[config.mk]
export PLATFORM = ihp-sg13g2
export DESIGN_NAME = uart_mmio_bridge
export DESIGN_NICKNAME = d
export VERILOG_FILES = /design/src/rtl/uart_mmio_bridge.sv
export SDC_FILE = /design/constraint.sdc
export NUM_CORES = 1
export LEC_CHECK = 0
export BUFFER_PORTS_ARGS = -buffer_cell sg13g2_buf_2
export CORE_AREA = 20 20 190 193
export CTS_CLUSTER_SIZE = 5
export DETAILED_ROUTE_END_ITERATION = 8
export DIE_AREA = 0 0 210 213
export GPL_ROUTABILITY_DRIVEN = 0
export PLACE_DENSITY = 0.9
export SETUP_SLACK_MARGIN = 0.3
export SLEW_MARGIN = 20
export SYNTH_ARGS = -nofsm -noshare
export SYNTH_HDL_FRONTEND = slang
export SYNTH_SLANG_ARGS = --single-unit
[constraint.sdc]
create_clock -name clk -period 4.65 [get_ports clk]
set_input_delay 1.395 -clock clk [delete_from_list [all_inputs] [get_ports clk]]
set_output_delay 1.395 -clock clk [all_outputs]
set_load 0.05 [all_outputs]
[src/rtl/uart_mmio_bridge.sv]
// rtl/uart_mmio_bridge.sv - memory-mapped UART bridge with RX/TX byte FIFOs and perf counters
// CPU reads are registered; FIFOs allow push-while-full when the opposite side pops in the same cycle.
module uart_mmio_bridge #(
  parameter int RX_DEPTH = 4,
  parameter int TX_DEPTH = 4
) (
  input  logic        clk,
  input  logic        rst,
  input  logic [31:0] addr,
  input  logic        wr_en,
  input  logic        rd_en,
  input  logic [31:0] wdata,
  output logic [31:0] rdata,
  input  logic        instr_retired,
  output logic [7:0]  uart_tx_data,
  output logic        uart_tx_valid,
  input  logic        uart_tx_ready,
  input  logic [7:0]  uart_rx_data,
  input  logic        uart_rx_valid,
  output logic        uart_rx_ready
);
  localparam int RXW = $clog2(RX_DEPTH);
  localparam int TXW = $clog2(TX_DEPTH);

  localparam logic [31:0] ADDR_STATUS  = 32'h8000_0000;
  localparam logic [31:0] ADDR_RXDATA  = 32'h8000_0004;
  localparam logic [31:0] ADDR_TXDATA  = 32'h8000_0008;
  localparam logic [31:0] ADDR_CYCLE   = 32'h8000_0010;
  localparam logic [31:0] ADDR_INSTRET = 32'h8000_0014;
  localparam logic [31:0] ADDR_CLEAR   = 32'h8000_0018;

  logic [7:0]   rx_mem_q [RX_DEPTH];
  logic [7:0]   tx_mem_q [TX_DEPTH];
  logic [RXW:0] rx_wp_q, rx_wp_d, rx_rp_q, rx_rp_d;
  logic [TXW:0] tx_wp_q, tx_wp_d, tx_rp_q, tx_rp_d;
  logic         ovf_q, ovf_d;
  logic [31:0]  cyc_q, cyc_d, inst_q, inst_d;
  logic [31:0]  rdata_q, rdata_d, rd_val;

  logic rx_empty, rx_full, tx_empty, tx_full;
  logic rx_pop, rx_push, tx_pop, tx_push, clr;
  logic unused_wdata;

  // Pointers carry one extra wrap bit so full and empty are distinguishable.
  assign rx_empty = (rx_wp_q == rx_rp_q);
  assign rx_full  = (rx_wp_q[RXW] != rx_rp_q[RXW]) && (rx_wp_q[RXW-1:0] == rx_rp_q[RXW-1:0]);
  assign tx_empty = (tx_wp_q == tx_rp_q);
  assign tx_full  = (tx_wp_q[TXW] != tx_rp_q[TXW]) && (tx_wp_q[TXW-1:0] == tx_rp_q[TXW-1:0]);

  assign uart_rx_ready = ~rst;
  assign uart_tx_valid = ~tx_empty & ~rst;
  assign uart_tx_data  = tx_mem_q[tx_rp_q[TXW-1:0]];
  assign rdata         = rdata_q;
  assign unused_wdata  = ^wdata[31:8];

  assign rx_pop  = rd_en && (addr == ADDR_RXDATA) && !rx_empty;
  assign rx_push = uart_rx_valid && (!rx_full || rx_pop);
  assign tx_pop  = uart_tx_valid && uart_tx_ready;
  assign tx_push = wr_en && (addr == ADDR_TXDATA) && (!tx_full || tx_pop);
  assign clr     = wr_en && (addr == ADDR_CLEAR);

  always_comb begin
    rd_val = 32'd0;
    case (addr)
      ADDR_STATUS:  rd_val = {29'd0, ovf_q, ~rx_empty, ~tx_full};
      ADDR_RXDATA:  rd_val = rx_empty ? 32'd0 : {24'd0, rx_mem_q[rx_rp_q[RXW-1:0]]};
      ADDR_CYCLE:   rd_val = cyc_q;
      ADDR_INSTRET: rd_val = inst_q;
      default:      rd_val = 32'd0;
    endcase
  end

  always_comb begin
    rx_wp_d = rx_wp_q;
    rx_rp_d = rx_rp_q;
    tx_wp_d = tx_wp_q;
    tx_rp_d = tx_rp_q;
    ovf_d   = ovf_q;
    rdata_d = rd_en ? rd_val : rdata_q;
    cyc_d   = cyc_q + 32'd1;
    inst_d  = instr_retired ? inst_q + 32'd1 : inst_q;
    if (rx_push) rx_wp_d = rx_wp_q + 1'b1;
    if (rx_pop)  rx_rp_d = rx_rp_q + 1'b1;
    if (tx_push) tx_wp_d = tx_wp_q + 1'b1;
    if (tx_pop)  tx_rp_d = tx_rp_q + 1'b1;
    if (uart_rx_valid && rx_full && !rx_pop) ovf_d = 1'b1;
    if (clr) begin
      ovf_d  = 1'b0;
      cyc_d  = 32'd0;
      inst_d = 32'd0;
    end
  end

  always_ff @(posedge clk) begin
    if (rst) begin
      rx_wp_q <= '0;
      rx_rp_q <= '0;
      tx_wp_q <= '0;
      tx_rp_q <= '0;
      ovf_q   <= 1'b0;
      cyc_q   <= 32'd0;
      inst_q  <= 32'd0;
      rdata_q <= 32'd0;
    end else begin
      rx_wp_q <= rx_wp_d;
      rx_rp_q <= rx_rp_d;
      tx_wp_q <= tx_wp_d;
      tx_rp_q <= tx_rp_d;
      ovf_q   <= ovf_d;
      cyc_q   <= cyc_d;
      inst_q  <= inst_d;
      rdata_q <= rdata_d;
    end
  end

  // Storage needs no reset: entries are only visible between the pointers.
  always_ff @(posedge clk) begin
    if (!rst && rx_push) rx_mem_q[rx_wp_q[RXW-1:0]] <= uart_rx_data;
    if (!rst && tx_push) tx_mem_q[tx_wp_q[TXW-1:0]] <= wdata[7:0];
  end
endmodule
[ihp-sg13g2_excerpts/config.mk]
# Some lines of ihp-sg13g2/config.mk
# A value set with ?= is a default, which the design's own settings replace.
export DONT_USE_CELLS += \
sg13g2_lgcp_1 \
sg13g2_sighold \
sg13g2_slgcp_1 \
sg13g2_dfrbp_2
export IO_PLACER_V ?= Metal2
export IO_PLACER_H ?= Metal3
export MIN_ROUTING_LAYER    ?= Metal2
export MAX_ROUTING_LAYER    ?= Metal5
[ihp-sg13g2_excerpts/tech.lef]
# Some lines of ihp-sg13g2/lef/sg13g2_tech.lef
LAYER Metal1
  TYPE ROUTING ;
  DIRECTION HORIZONTAL ;
  PITCH 0.42 ;
  WIDTH 0.16 ;
END Metal1
LAYER Metal2
  TYPE ROUTING ;
  DIRECTION VERTICAL ;
  PITCH 0.48 ;
  WIDTH 0.20 ;
END Metal2
LAYER Metal3
  TYPE ROUTING ;
  DIRECTION HORIZONTAL ;
  PITCH 0.42 ;
  WIDTH 0.20 ;
END Metal3
LAYER Metal4
  TYPE ROUTING ;
  DIRECTION VERTICAL ;
  PITCH 0.48 ;
  WIDTH 0.20 ;
END Metal4
LAYER Metal5
  TYPE ROUTING ;
  DIRECTION HORIZONTAL ;
  PITCH 0.42 ;
  WIDTH 0.20 ;
END Metal5
# Some lines of ihp-sg13g2/lef/sg13g2_stdcell.lef
SITE CoreSite
  CLASS CORE ;
  SIZE 0.48 BY 3.78 ;
END CoreSite
[ihp-sg13g2_excerpts/setRC.tcl]
# Some lines of ihp-sg13g2/setRC.tcl
# kohm/um and pF/um, for estimates until the routed wires are extracted.
set_layer_rc -layer Metal2 -resistance 2.53519E-03 -capacitance 1.69121E-04
set_layer_rc -layer Metal3 -resistance 1.54329E-03 -capacitance 1.82832E-04
set_layer_rc -layer Metal4 -resistance 6.31424E-04 -capacitance 1.66454E-04
set_layer_rc -layer Metal5 -resistance 6.84051E-04 -capacitance 8.57431E-05
set_wire_rc -signal -resistance 2.07259E-03 -capacitance 1.73072E-04
set_wire_rc -clock -resistance 2.48603E-03 -capacitance 1.44812E-04
[ihp-sg13g2_excerpts/cells.lib]
/* An excerpt, not the whole library; the values are those that the flow read. Cells: for some kinds
   of gate, the type with the most total area after synthesis of the first run. It also covers part
   of the worst setup path after layout of the first run. Some of that path's arcs have their delay
   table, in full. Other cells, attributes and tables are omitted. */
/* ihp-sg13g2/lib/sg13g2_stdcell_typ_1p20V_25C.lib */
library (sg13g2_stdcell_typ_1p20V_25C) {
  delay_model : table_lookup;
  capacitive_load_unit (1,pf);
  leakage_power_unit : "1pW";
  time_unit : "1ns";
  voltage_unit : "1V";
  nom_temperature : 25;
  nom_voltage : 1.2;
  operating_conditions (sg13g2_stdcell_typ_1p20V_25C) {
    process : 1;
    temperature : 25;
    voltage : 1.2;
  }
  lu_table_template (TIMING_DELAY_7x7ds1) {
    variable_1 : input_net_transition;
    variable_2 : total_output_net_capacitance;
  }
  cell (sg13g2_buf_2) {
    area : 9.072;
    pin (X) {
      direction : "output";
      function : "A";
      timing () {
        related_pin : "A";
        timing_sense : positive_unate;
        timing_type : combinational;
        cell_rise (TIMING_DELAY_7x7ds1) {
          index_1 ("0.0186, 0.0966, 0.174, 0.3294, 0.6408, 1.263, 2.5074");
          index_2 ("0.001, 0.0468, 0.078, 0.1296, 0.216, 0.36, 0.6");
          values ( \
            "0.0560683, 0.126202, 0.169967, 0.241918, 0.362315, 0.562233, 0.895548", \
            "0.0935084, 0.164723, 0.20844, 0.280341, 0.400506, 0.601202, 0.934418", \
            "0.117733, 0.190429, 0.234213, 0.306203, 0.42641, 0.626761, 0.960431", \
            "0.152792, 0.229717, 0.272788, 0.344359, 0.46425, 0.664215, 0.997503", \
            "0.200937, 0.287749, 0.330368, 0.401223, 0.520785, 0.719891, 1.05289", \
            "0.26609, 0.368462, 0.411913, 0.48229, 0.601108, 0.800279, 1.13212", \
            "0.354724, 0.48041, 0.528316, 0.600564, 0.719995, 0.917843, 1.24889" \
          );
        }
      }
    }
    pin (A) {
      direction : "input";
      capacitance : 0.00261926;
    }
  }
  cell (sg13g2_dfrbpq_1) {
    area : 48.9888;
    cell_leakage_power : 510.516;
    pin (Q) {
      direction : "output";
      function : "IQ";
    }
    pin (CLK) {
      direction : "input";
      capacitance : 0.00276968;
    }
    pin (D) {
      direction : "input";
      capacitance : 0.00141962;
    }
    pin (RESET_B) {
      direction : "input";
      capacitance : 0.00508666;
    }
    ff (IQ,IQN) {
      clear : "RESET_B'";
      clocked_on : "CLK";
      next_state : "D";
    }
  }
  cell (sg13g2_inv_1) {
    area : 5.4432;
    pin (Y) {
      direction : "output";
      function : "!(A)";
      timing () {
        related_pin : "A";
        timing_sense : negative_unate;
        timing_type : combinational;
        cell_rise (TIMING_DELAY_7x7ds1) {
          index_1 ("0.0186, 0.0966, 0.174, 0.3294, 0.6408, 1.263, 2.5074");
          index_2 ("0.001, 0.0234, 0.039, 0.0648, 0.108, 0.18, 0.3");
          values ( \
            "0.0205647, 0.0848969, 0.128137, 0.199515, 0.318905, 0.518173, 0.849492", \
            "0.0398334, 0.127379, 0.172342, 0.243951, 0.363448, 0.563548, 0.894211", \
            "0.0494593, 0.16103, 0.211237, 0.285953, 0.405855, 0.604919, 0.93662", \
            "0.06145, 0.213087, 0.276414, 0.363301, 0.491278, 0.693125, 1.02497", \
            "0.0755205, 0.288689, 0.374069, 0.487653, 0.64212, 0.86334, 1.20383", \
            "0.0904964, 0.386189, 0.508826, 0.663145, 0.869187, 1.1435, 1.52963", \
            "0.103076, 0.507299, 0.680755, 0.904929, 1.19043, 1.56201, 2.05537" \
          );
        }
      }
    }
    pin (A) {
      direction : "input";
      capacitance : 0.00286745;
    }
  }
  cell (sg13g2_mux2_1) {
    area : 18.144;
    cell_leakage_power : 246.339;
    pin (X) {
      direction : "output";
      function : "(!S*A0)+(S*A1)";
    }
    pin (A0) {
      direction : "input";
      capacitance : 0.00278055;
    }
    pin (A1) {
      direction : "input";
      capacitance : 0.00288461;
    }
    pin (S) {
      direction : "input";
      capacitance : 0.00505031;
    }
  }
  cell (sg13g2_nor2_1) {
    area : 7.2576;
    cell_leakage_power : 82.9235;
    pin (Y) {
      direction : "output";
      function : "!(A+B)";
    }
    pin (A) {
      direction : "input";
      capacitance : 0.00304068;
    }
    pin (B) {
      direction : "input";
      capacitance : 0.00291906;
    }
  }
  cell (sg13g2_xor2_1) {
    area : 14.5152;
    cell_leakage_power : 184.817;
    pin (X) {
      direction : "output";
      function : "(A^B)";
    }
    pin (A) {
      direction : "input";
      capacitance : 0.00574527;
    }
    pin (B) {
      direction : "input";
      capacitance : 0.00513561;
    }
  }
}
# Word-level counts from Yosys, hierarchy flattened
# Memory sizes are Yosys's and may differ from the RTL's. A register that Yosys moved wholly into a read port is not among the register bits.
# Cells that the tools add are included.
# totals
reg_bits	109
ram_bits	64
romBits	0
input_bits	79
output_inout_bits	42
elab_cells	64
memories	2
latch_bits	0
# memory_table
memory	depth	word_bits	read_ports	rd_clocked_by_memory_dff	wr	line_no	text
rx_mem_q	4	8	1	1	1	32	logic [7:0] rx_mem_q [RX_DEPTH];
tx_mem_q	4	8	1	1	1	33	logic [7:0] tx_mem_q [TX_DEPTH];
# classes
div_mod_pow	0
n_mux	10
n_reduce_logical	21
bitwise	5
mul	0
shift	0
add_sub_neg	6
eq_ne	12
magnitude_cmp	0
# ops
cell	n
equality test 32 bit (second input constant)	6
one-hot mux 32 bit (4 select lines)	1
adder 32 x 1 -> 32 bit (second input constant)	2
logical AND 1 bit	13
adder 3 x 1 -> 3 bit (second input constant)	4
2-to-1 mux 2 bit	4
2-to-1 mux 8 bit	1
equality test 3 bit	2
logical NOT 1 bit	5
equality test 2 bit	2
2-to-1 mux 1 bit	4
NOT 1 bit	4
logical OR 1 bit	2
!= test 1 bit	2
OR reduction 2 bit	1
AND 1 bit	1

# Depth between registers and ports, before layout
# Gate-level depths: netlist of the first run.
# depth
depth_word	9
mapped_depth	9
mapped_depth_nobuf	6

# Worst setup path before layout of the first run
# Ideal clock, no wire load.
# synth_timing
path_kind	in2out
start	input rst
end	output uart_rx_ready
required_time_ns	3.255
cell_stages	4
setup_slack_ns	1.245
path_buffers	3
t_arrival_ns	2.010
path_cell_list	buf_1 inv_1 buf_1 buf_1
# synth_between
elab_chain_cells	1
# synth_rtl
item	line_no	text
from (decl)	8	input logic rst,
NOT 1 bit	50	assign uart_rx_ready = ~rst;
to (decl)	20	output logic uart_rx_ready
# Every way passes these cells.

# Worst setup path after layout of the first run
# Ends and elaborated chain as after synthesis.

# Cells and area after synthesis of the first run, for the excerpt's cell types
# synth_cells_by_type
cell_type	n	area_um2
dfrbpq_1	177	8671.0
mux2_1	65	1179.4
nor2_1	88	638.7
xor2_1	43	624.2
inv_1	18	98.0
buf_2	7	63.5
other types (29)	382	4289.9
total	780	15564.6

# Worst setup path after layout of the first run, arc by arc
# Loads are pin plus wire capacitance. Wire resistance can move a delay away from a plain table lookup.
# layout_path_start
path_kind	in2out
port_arrival_ns	1.3950
# layout_arcs
cell_type	arc	edge_in_out	wire_delay_in_ns	in_slew_ns	fanout	output_load_pF	cell_delay_ns
buf_2	A -> X	fall -> fall	0.0001	0.0001	4	0.0213	0.0793
inv_1	A -> Y	fall -> rise	0.0006	0.0439	8	0.0607	0.2019
buf_2	A -> X	rise -> rise	0.0018	0.2483	1	0.0531	0.2176
# layout_capture
t_arrival_ns	1.8968
required_time_ns	3.2550
setup_slack_ns	1.3582

==> results of run 1 <==
-- state kept, by name, indices dropped and copies added (netlist names), 3 cells and up, named ones only --
name	flops
tx_rp_q	3
tx_mem_q	32
inst_q	32
rx_wp_q	3
rx_rp_q	3
rx_mem_q	32
rdata	32
tx_wp_q	3
cyc_q	32
-- worst reg2reg max path, stage by stage, from the launching register on --
cell and delay, ns:
dfrbpq_1 0.27, xor2_1 0.19, nor2_1 0.09, a21o_1 0.16, nor4_2 0.18, nand4_1 0.67, mux2_1 0.28
-- cell type report --
class                   instances  area, sq um
clock buffers                  49         1500
clock inverters                15         81.6
fillers                      1305         9810
inverters                      18         98.0
multi-input cells             518         6260
flip-flops and latches        177         8670
tie cells                     177         1280
repair buffers                130         1120
-- cell families (layout without fill, tap and decap cells) --
group           after synthesis  in the layout  synth area share (%)
other cells                   1            177                0.0466
buf+inv                      84            212                  4.05
mux                          81             81                  11.5
xor+xnor                     75             75                  6.99
simple gates                243            243                  14.3
flops                       177            177                  55.7
compound gates              119            119                  7.41
-- power by group through the flow --
| stage | combinational, mW | clock, mW | sequential [mW] |
|---|---|---|---|
| after floorplan | 0.103 | 0 | 2.23 |
| after global placement | 0.163 | 0 | 2.22 |
| after detailed placement | 0.168 | 0 | 2.22 |
| after CTS | 0.171 | 1.53 | 2.21 |
| after global routing | 0.190 | 1.60 | 2.21 |
| final | 0.174 | 1.51 | 2.21 |
-- stage by stage --
step	cells	util [%]	setup WS (ns)	total power [mW]	instance area, sq um
global placement	1020	60.5	1.20	2.38	17400
finish	1084	66.0	1.36	3.89	19000
floorplan	956	-	1.25	2.33	16800
CTS	1084	66.0	1.36	3.91	19000
detailed placement	1020	60.5	1.16	2.39	17400
global route	1084	66.0	1.32	4.00	19000
-- per-layer routing --
metal	global-route usage (%)	share of wire, %	up-vias
Metal5	0	0	-
Metal2	22.3	58	2791
Metal1	-	-	3331
Metal3	11.8	39	113
Metal4	0.0603	2.3	0
-- worst paths after layout --
kind                      startpoint                       end  slack, ns  cells after the start
min               ovf_q$_SDFFE_PP0P_        ovf_q$_SDFFE_PP0P_       0.29                      2
max                              rst             uart_rx_ready       1.36                      3
min reg2reg       ovf_q$_SDFFE_PP0P_        ovf_q$_SDFFE_PP0P_       0.29                      2
max reg2reg  tx_wp_q[0]$_SDFFE_PP0P_  tx_mem_q[1][7]$_DFFE_PP_       2.68                      6
-- cells in the final DEF, fill, tap and decap left out, drive strengths merged --
cell type / count
nand3: 27
nand4: 27
or2: 1
or3: 2
tiehi: 177
nand2b: 4
and3: 5
nand2: 34
nor2: 89
xor2: 43
and2: 9
mux2: 65
o21ai: 47
nand3b: 3
a22oi: 31
inv: 33
nor2b: 2
a21o: 2
dfrbpq: 177
nor4: 17
xnor2: 32
nor3: 10
mux4: 16
or4: 2
buf: 179
and4: 11
a221oi: 2
a21oi: 37
==> flow_metrics.env, run 1 <==
export IMPL_cts_root_buffer="buf_8"
export IMPL_hold_class="flip-flop to flip-flop"
export IMPL_yosysTopAreaCell="dfrbpq_1"
export IMPL_slowest_stage="buf_2"
export IMPL_tritoncts="built"
export IMPL_path_buf_inv=3
export IMPL_synth_most_common_cell="dfrbpq_1"
export IMPL_grt_start_max_net_pins=17
export IMPL_grt_pass1_vias=6314
export IMPL_clock_sinks=177
export IMPL_die_h_microns=213
export IMPL_p_switching_mw=0.614
export IMPL_required_ns=3.25
export IMPL_hold_viol_final=0
export IMPL_path_cells="buf_2, inv_1, buf_2"
export IMPL_crit_path_frequent_cell="buf_2"
export IMPL_dr_wl_metal3_microns=10900
export IMPL_insertion_delay_ns=0.37
export IMPL_drt_metal2_wl_microns=16100
export IMPL_drv_fanout=1
export IMPL_outcome="complete, but fails checks"
export IMPL_vias_per_cell=5.75
export IMPL_skew_ns=0.00853
export IMPL_drive_gt1_share_pct=14.0
export IMPL_netlist_top_cells_area="dfrbpq_1, mux2_1, nor2_1"
export IMPL_path_class="input pin to primary output"
export IMPL_grt_pass1_wl_microns=42700
export IMPL_netlist_area_sq_um=15600
export IMPL_grt_usage_pct=8.24
export IMPL_portBuffers=96
export IMPL_nets=1150
export IMPL_overflow=0
export IMPL_p_per_area_nw_per_um2=205
export IMPL_max_cap_violations=0
export IMPL_yosysTopAreaCellShare_pct=55.7
export IMPL_synth_seq_area_share_pct=55.7
export IMPL_yosysUniqueCellTypes=35
export IMPL_n_antenna_cell=0
export IMPL_htreeDepth=5
export IMPL_die_width_microns=210
export IMPL_internal_power_mw=3.28
export IMPL_vdd_drop_max_mv=1.99
export IMPL_avgSynthCellArea_sq_um=20.0
export IMPL_ys_top_cells_by_count="dfrbpq_1, nor2_1, mux2_1"
export IMPL_path_clk_slew_ns=0.03
export IMPL_grt_setup_unrepaired="false"
export IMPL_cp_slowest_stage_delay_ns=0.22
export IMPL_n_tap_cell=0
export IMPL_die_area_sq_um=44700
export IMPL_postRouteAntennaNets=0
export IMPL_wl_metal4_microns=637
export IMPL_clk_path_buf_depth=3
export IMPL_p_leak_nw=736
export IMPL_sw_frac_of_total_pct=15.8
export IMPL_io_pins=121
export IMPL_synthFlopType="dfrbpq_1"
export IMPL_min_period_ns=3.29
export IMPL_combPwrFrac_pct=4.5
export IMPL_antenna_found_initial=0
export IMPL_cp_arrival_ns=1.90
export IMPL_critical_path_top_delay_family="buffers and inverters"
export IMPL_whs_ns=0.294
export IMPL_slew_violations=0
export IMPL_rows=45
export IMPL_finalSetupViolations=0
export IMPL_postCtsSetupBuffers=0
export IMPL_via_count=6235
export IMPL_wire_per_inst_microns=25.5
export IMPL_final_period_utilization_pct=70.8
export IMPL_path_max_fanout=8
export IMPL_ctsResizeCount=0
export IMPL_wl_microns=27700
export IMPL_fin_tns_setup_ns=0
export IMPL_start_util_pct=54.0
export IMPL_cts_buffers=49
export IMPL_yosysWarnings=1
export IMPL_core_sq_um=28800
export IMPL_p_seq_share_pct=56.7
export IMPL_syn_inst=780
export IMPL_crit_path_start_kind="input pin"
export IMPL_clkPwrFrac_pct=38.9
export IMPL_ys_seq_elements=177
export IMPL_fmax_mhz=304
export IMPL_area_growth_pct=22.2
export IMPL_cts_hold_buf=0
export IMPL_hpwl_microns=20900
export IMPL_dr_pass1_iters=4
export IMPL_slew_headroom_pct=70.2
export IMPL_endpoint_kind="primary output"
export IMPL_drc=0
export IMPL_drtIter0Drc=426
export IMPL_violations="max-fanout violations"
export IMPL_worstMarginPinSlew_ns=0.748
Note: power is estimated with default switching activity, not from simulation.
==> inputs of run 2 (changes only) <==
- ABC_AREA: not set -> 1
- CORE_AREA: 20 20 190 193 -> 20 20 193 196
- DIE_AREA: 0 0 210 213 -> 0 0 213 216
- clock period: 4.65 -> 2.8 ns (I/O delays scaled with it)
==> run 2 against run 1 <==
Against the previous run:
- the flow still finishes with violations (max-fanout violations)
- clock skew decreased by 0.0030 ns
- synthesized area down 1.5%
- clock power increased by 68%
- critical endpoint is now inst_q[29]$_SDFFE_PP0P_
- utilization increased by 1.8 points
- sequential share of layout area shrank 2.0 points
- combinational power increased by 91%
- critical path depth increased by 15
- register-to-register slack got worse by 2.4 ns
==> flow_metrics.env, run 2 <==
export IMPL_cts_buffers=49
export IMPL_synth_simple_area_share_pct=23.0
export IMPL_netlist_top_cells_area="dfrbpq_1, nand2_1, o21ai_1"
export IMPL_p_leak_nw=735
export IMPL_via_count=8074
export IMPL_r2r_setup_slack_ns=0.29
export IMPL_endpoint_kind="flip-flop"
export IMPL_synth_xor_xnor_area_share_pct=0.568
export IMPL_core_sq_um=29400
export IMPL_grt_pass1_vias=7558
export IMPL_start_util_pct=52.2
export IMPL_die_h_microns=216
export IMPL_htreeDepth=5
export IMPL_synth_most_common_cell="dfrbpq_1"
export IMPL_synth_compound_area_share_pct=13.5
export IMPL_hpwl_microns=22300
export IMPL_die_width_microns=213
export IMPL_cp_arrival_ns=2.94
export IMPL_hold_viol_final=0
export IMPL_portBuffers=96
export IMPL_worstMarginPinSlew_ns=0.441
export IMPL_hold_class="flip-flop to flip-flop"
export IMPL_skew_ns=0.00553
export IMPL_worst_r2r_cell_count=17
export IMPL_outcome="complete, but fails checks"
export IMPL_drc=0
export IMPL_clock_sinks=177
export IMPL_final_period_utilization_pct=96.2
export IMPL_grt_usage_pct=8.93
export IMPL_vdd_drop_max_mv=4.60
export IMPL_tritoncts="built"
export IMPL_n_antenna_cell=0
export IMPL_ys_seq_elements=177
export IMPL_crit_path_start_kind="input pin"
export IMPL_postRouteAntennaNets=0
export IMPL_cts_root_buffer="buf_8"
export IMPL_overflow=0
export IMPL_cp_slowest_stage_delay_ns=0.20
export IMPL_vias_per_cell=5.80
export IMPL_path_clk_slew_ns=0.03
export IMPL_final_core_util_pct=67.8
export IMPL_antenna_found_initial=0
export IMPL_yosysTopAreaCellShare_pct=56.5
export IMPL_setup_slack_ns=0.107
export IMPL_drive_gt1_share_pct=14.6
export IMPL_grt_start_max_net_pins=17
export IMPL_max_cap_violations=0
export IMPL_path_max_fanout=4
export IMPL_violations="max-fanout violations"
export IMPL_final_common_cell="tiehi"
export IMPL_place_ws_ns=-0.0613
export IMPL_avgSynthCellArea_sq_um=15.8
export IMPL_drtIter0Drc=550
export IMPL_crit_path_frequent_cell="nor3_2"
export IMPL_path_class="input pin to flip-flop"
export IMPL_grt_setup_unrepaired="true"
export IMPL_rows=45
export IMPL_dr_pass1_iters=5
export IMPL_required_ns=3.05
export IMPL_area_growth_pct=29.9
export IMPL_path_cells="buf_16, inv_8, nor3_2, nand4_1, nor3_2, nand4_1, buf_2, nor3_2, nand4_1, nor3_2, nand4_1, nor3_2, nand3_1, nor3_2, buf_1, nand2b_1, nand2_1, a21oi_1"
export IMPL_critical_path_top_delay_family="simple AND/OR/NAND/NOR gates"
export IMPL_yosysWarnings=1
export IMPL_n_tap_cell=0
export IMPL_slowest_stage="nand4_1"
export IMPL_netlist_area_sq_um=15300
export IMPL_postLayoutCellArea_sq_um=19900
export IMPL_wl_microns=32400
export IMPL_finalSetupViolations=0
export IMPL_clk_path_buf_depth=3
export IMPL_whs_ns=0.289
export IMPL_slew_violations=0
export IMPL_p_per_area_nw_per_um2=332
export IMPL_io_pins=121
export IMPL_dp_cells=1272
export IMPL_die_area_sq_um=46000
export IMPL_hp_start="tx_mem_q[3][0]$_DFFE_PP_"
export IMPL_insertion_delay_ns=0.37
export IMPL_worstReg2RegStart="inst_q[0]$_SDFFE_PP0P_"
export IMPL_synth_seq_area_share_pct=56.5
export IMPL_wire_per_inst_microns=23.3
export IMPL_min_to="tx_mem_q[3][0]$_DFFE_PP_"
export IMPL_synthMuxAreaShare_pct=0
export IMPL_min_period_ns=2.69
export IMPL_fin_tns_setup_ns=0
export IMPL_post_dp_cell_area_sq_um=17800
export IMPL_final_cell_mix="tiehi, dfrbpq_1, nand2_1, inv_1, buf_1"
export IMPL_synth_comb_area_leader="simple AND/OR/NAND/NOR gates"
export IMPL_r2r_end="inst_q[29]$_SDFFE_PP0P_"
export IMPL_drv_fanout=1
export IMPL_path_buf_inv=4
export IMPL_synthFlopType="dfrbpq_1"
export IMPL_yosysTopAreaCell="dfrbpq_1"
export IMPL_ys_top_cells_by_count="dfrbpq_1, nand2_1, inv_1, o21ai_1, nor2_1"
export IMPL_grt_pass1_wl_microns=49100
export IMPL_p_total_mw=6.61
export IMPL_whs_path_depth=2
export IMPL_slew_headroom_pct=82.4
export IMPL_syn_inst=972
export IMPL_yosysUniqueCellTypes=30
export IMPL_nets=1457
export IMPL_stdcell_count=1391
export IMPL_fmax_mhz=371
run 2: cell types whose count changed after synthesis, moves of 16 or more:
| cell | change |
|---|---|
| nor3_1 | +67 |
| inv_1 | +88 |
| nor2_1 | +17 |
| a221oi_1 | +22 |
| xnor2_1 | -27 |
| mux4_1 | -16 |
| nand2_1 | +108 |
| mux2_1 | -65 |
| o21ai_1 | +59 |
| xor2_1 | -42 |
run 2: worst max path at each step:
| stage | depth (start not counted) | startpoint | endpoint |
|---|---|---|---|
| final | 18 | instr_retired | inst_q[29]$_SDFFE_PP0P_ |
| after global routing | 18 | instr_retired | inst_q[29]$_SDFFE_PP0P_ |
| after CTS | 23 | cyc_q[0]$_SDFF_PP0_ | cyc_q[26]$_SDFF_PP0_ |
| after detailed placement | 16 | instr_retired | inst_q[28]$_SDFFE_PP0P_ |
| after global placement | 16 | instr_retired | inst_q[28]$_SDFFE_PP0P_ |
| after floorplan | 15 | instr_retired | inst_q[28]$_SDFFE_PP0P_ |
run 2: what timing repair did:
item | CTS | global route
setup buffers | 17 | 38
pin swaps | 1 | 18
gates resized for setup | 5 | 17
hold buffers | 0 | 0
endpoints found under the setup margin | 8 | 41
run 2: routing by layer:
metal	GRT usage (%)	vias to the layer above	routed length, microns
Metal5	0	-	50
Metal4	0.265	5	1970
Metal3	12.8	339	12700
Metal2	23.9	3665	17700
Metal1	-	4065	-
run 2: cells by family (layout without fill, tap and decap cells):
family,after synthesis,after routing
buf+inv,159,402
other cells,1,177
flops,177,177
compound gates,208,208
xor+xnor,6,6
simple gates,421,421
run 2: cell type report:
type	instances	area, sq um
clock buffers	49	1500
clock inverters	15	81.6
fillers	1277	9470
inverters	108	606
multi-input cells	635	5750
flip-flops and latches	177	8680
tie cells	177	1280
repair buffers	230	2020
run 2: worst reg2reg max path: stages, from the launching register on:
cell and delay, ns:
dfrbpq_1 0.23, nand2_2 0.09, nor3_2 0.12, nand4_1 0.17, nor3_2 0.15, nand4_1 0.14
buf_2 0.13, nor3_2 0.12, nand4_1 0.18, nor3_2 0.15, nand4_1 0.20, nor3_2 0.14
nand3_1 0.15, nor3_2 0.20, buf_1 0.13, nand2b_1 0.06, nand2_1 0.04, a21oi_1 0.03
run 2: report_power, final:
group / internal, mW / total [mW] / switching (mW)
registers: 3.67 / 3.74 / 0.0690
clock network: 1.71 / 2.54 / 0.830
logic: 0.118 / 0.333 / 0.215
==> inputs of run 3 (changes only) <==
--- a/config.mk
+++ b/config.mk
@@ -6,12 +6,12 @@
 export NUM_CORES = 1
 export LEC_CHECK = 0
-export ABC_AREA = 1
 export BUFFER_PORTS_ARGS = -buffer_cell sg13g2_buf_2
-export CORE_AREA = 20 20 193 196
+export CORE_AREA = 20 20 195 198
 export CTS_CLUSTER_SIZE = 5
 export DETAILED_ROUTE_END_ITERATION = 8
-export DIE_AREA = 0 0 213 216
+export DIE_AREA = 0 0 215 218
 export GPL_ROUTABILITY_DRIVEN = 0
-export PLACE_DENSITY = 0.9
+export MAX_ROUTING_LAYER = Metal4
+export PLACE_DENSITY = 0.89
 export SETUP_SLACK_MARGIN = 0.3
 export SLEW_MARGIN = 20
==> constraint.sdc (replaced) <==
create_clock -name clk -period 2.8 [get_ports clk]
set_input_delay 0.28 -clock clk [delete_from_list [all_inputs] [get_ports clk]]
set_output_delay 0.28 -clock clk [all_outputs]
set_load 0.05 [all_outputs]
==> run 3 against run 2 <==
Against the previous run:
- the run still ends with max-fanout violations unresolved
- register-to-register slack improved by 0.62 ns
- sequential power decreased by 2%
- clock skew up 0.0035 ns
- hold slack lost 0.18 ns
- cell area shrank 3.9%
- critical path type unchanged
- critical endpoint is now rdata[30]$_SDFFE_PP0P_
==> flow_metrics.env, run 3 (same netlist as run 1, synthesis figures left out) <==
export IMPL_outcome="complete, but fails checks"
export IMPL_violations="max-fanout violations"
export IMPL_hold_class="input pin to flip-flop"
export IMPL_path_cells="buf_2, or4_1, nor4_2, nand3_1, nor2b_1, buf_1, a22oi_1, a21oi_1"
export IMPL_drv_fanout=1
export IMPL_wl_metal4_microns=1140
export IMPL_min_period_ns=1.89
export IMPL_vdd_drop_max_mv=8.12
export IMPL_portBuffers=96
export IMPL_final_period_utilization_pct=67.6
export IMPL_path_clk_slew_ns=0.03
export IMPL_nets=1162
export IMPL_grt_usage_pct=11.3
export IMPL_postLayoutCellArea_sq_um=19100
export IMPL_grt_pass1_vias=6681
export IMPL_path_buf_inv=2
export IMPL_cp_slowest_stage_delay_ns=0.49
export IMPL_endpoint_kind="flip-flop"
export IMPL_worst_r2r_cell_count=6
export IMPL_slew_headroom_pct=80.2
export IMPL_area_growth_pct=23.0
export IMPL_wl_microns=28500
export IMPL_slowest_stage="nor2b_1"
export IMPL_drc=0
export IMPL_cp_arrival_ns=2.14
export IMPL_io_pins=121
export IMPL_drt_metal2_wl_microns=16300
export IMPL_hpwl_microns=21100
export IMPL_die_area_sq_um=46900
export IMPL_worstMarginPinSlew_ns=0.498
export IMPL_post_dp_cell_area_sq_um=17600
export IMPL_critical_path_top_delay_family="simple AND/OR/NAND/NOR gates"
export IMPL_final_cell_mix="dfrbpq_1, tiehi, buf_2, nor2_1, mux2_1"
export IMPL_drive_gt1_share_pct=14.4
export IMPL_overflow=0
export IMPL_postRouteAntennaNets=0
export IMPL_drtIter0Drc=435
export IMPL_clk_path_buf_depth=3
export IMPL_cts_hold_buf=0
export IMPL_path_class="input pin to flip-flop"
export IMPL_max_cap_violations=0
export IMPL_ctsResizeCount=0
export IMPL_htreeDepth=5
export IMPL_p_per_area_nw_per_um2=339
export IMPL_required_ns=3.04
export IMPL_antenna_found_initial=0
export IMPL_grt_start_max_net_pins=17
export IMPL_cts_buffers=49
export IMPL_clock_sinks=177
export IMPL_n_antenna_cell=0
export IMPL_postCtsSetupBuffers=0
export IMPL_n_tap_cell=0
export IMPL_insertion_delay_ns=0.37
export IMPL_whs_path_depth=2
export IMPL_via_count=6484
export IMPL_p_leak_nw=832
export IMPL_dr_pass1_iters=5
export IMPL_die_h_microns=218
export IMPL_fin_tns_setup_ns=0
export IMPL_dr_wl_metal3_microns=11000
export IMPL_rows=46
export IMPL_worst_path_stages=8
export IMPL_path_max_fanout=8
export IMPL_grt_pass1_wl_microns=45000
export IMPL_whs_ns=0.106
export IMPL_tritoncts="built"
export IMPL_slew_violations=0
export IMPL_wire_per_inst_microns=26.0
export IMPL_die_width_microns=215
export IMPL_core_sq_um=30400
export IMPL_skew_ns=0.00907
export IMPL_grt_setup_unrepaired="false"
export IMPL_cts_root_buffer="buf_8"
export IMPL_vias_per_cell=5.92
export IMPL_hold_viol_final=0
export IMPL_finalSetupViolations=0
export IMPL_crit_path_start_kind="input pin"
export IMPL_start_util_pct=51.2
export IMPL_fmax_mhz=528
==> run 3: path summary, 6_finish.rpt <==
check,start,end,slack (ns)
max,addr[8],rdata[30]$_SDFFE_PP0P_,0.91
min,rst,rx_rp_q[0]$_SDFFE_PP0P_,0.11
max reg2reg,inst_q[0]$_SDFFE_PP0P_,inst_q[31]$_SDFFE_PP0P_,0.91
min reg2reg,ovf_q$_SDFFE_PP0P_,ovf_q$_SDFFE_PP0P_,0.30
==> run 3: per-layer routing <==
metal | GRT usage (%) | share of wire, %
Metal2 | 22.1 | 57
Metal4 | 0.251 | 4.0
Metal5 | - | 0
Metal3 | 11.6 | 39
==> run 3: report_power, final <==
part           switching, mW  internal (mW)
sequential            0.0585           3.61
clock                  0.817           1.71
combinational          0.162          0.132
total                   1.04           5.45
==> run 3: area by class of cell <==
class / count / area (sq um)
fillers: 1406 / 11200
clock buffers: 49 / 1500
tie cells: 177 / 1280
flip-flops and latches: 177 / 8670
repair buffers: 142 / 1240
multi-input cells: 518 / 6260
clock inverters: 15 / 81.6
inverters: 18 / 98.0
==> run 3: through the flow <==
step	instances	setup slack (ns)	total power [mW]	util (%)
after global placement	1032	0.684	3.97	57.8
after detailed placement	1032	0.632	3.98	57.8
after CTS	1096	0.923	6.51	63.0
after global routing	1096	0.778	6.67	63.0
final	1096	0.906	6.49	63.0
after floorplan	956	1.23	3.88	-
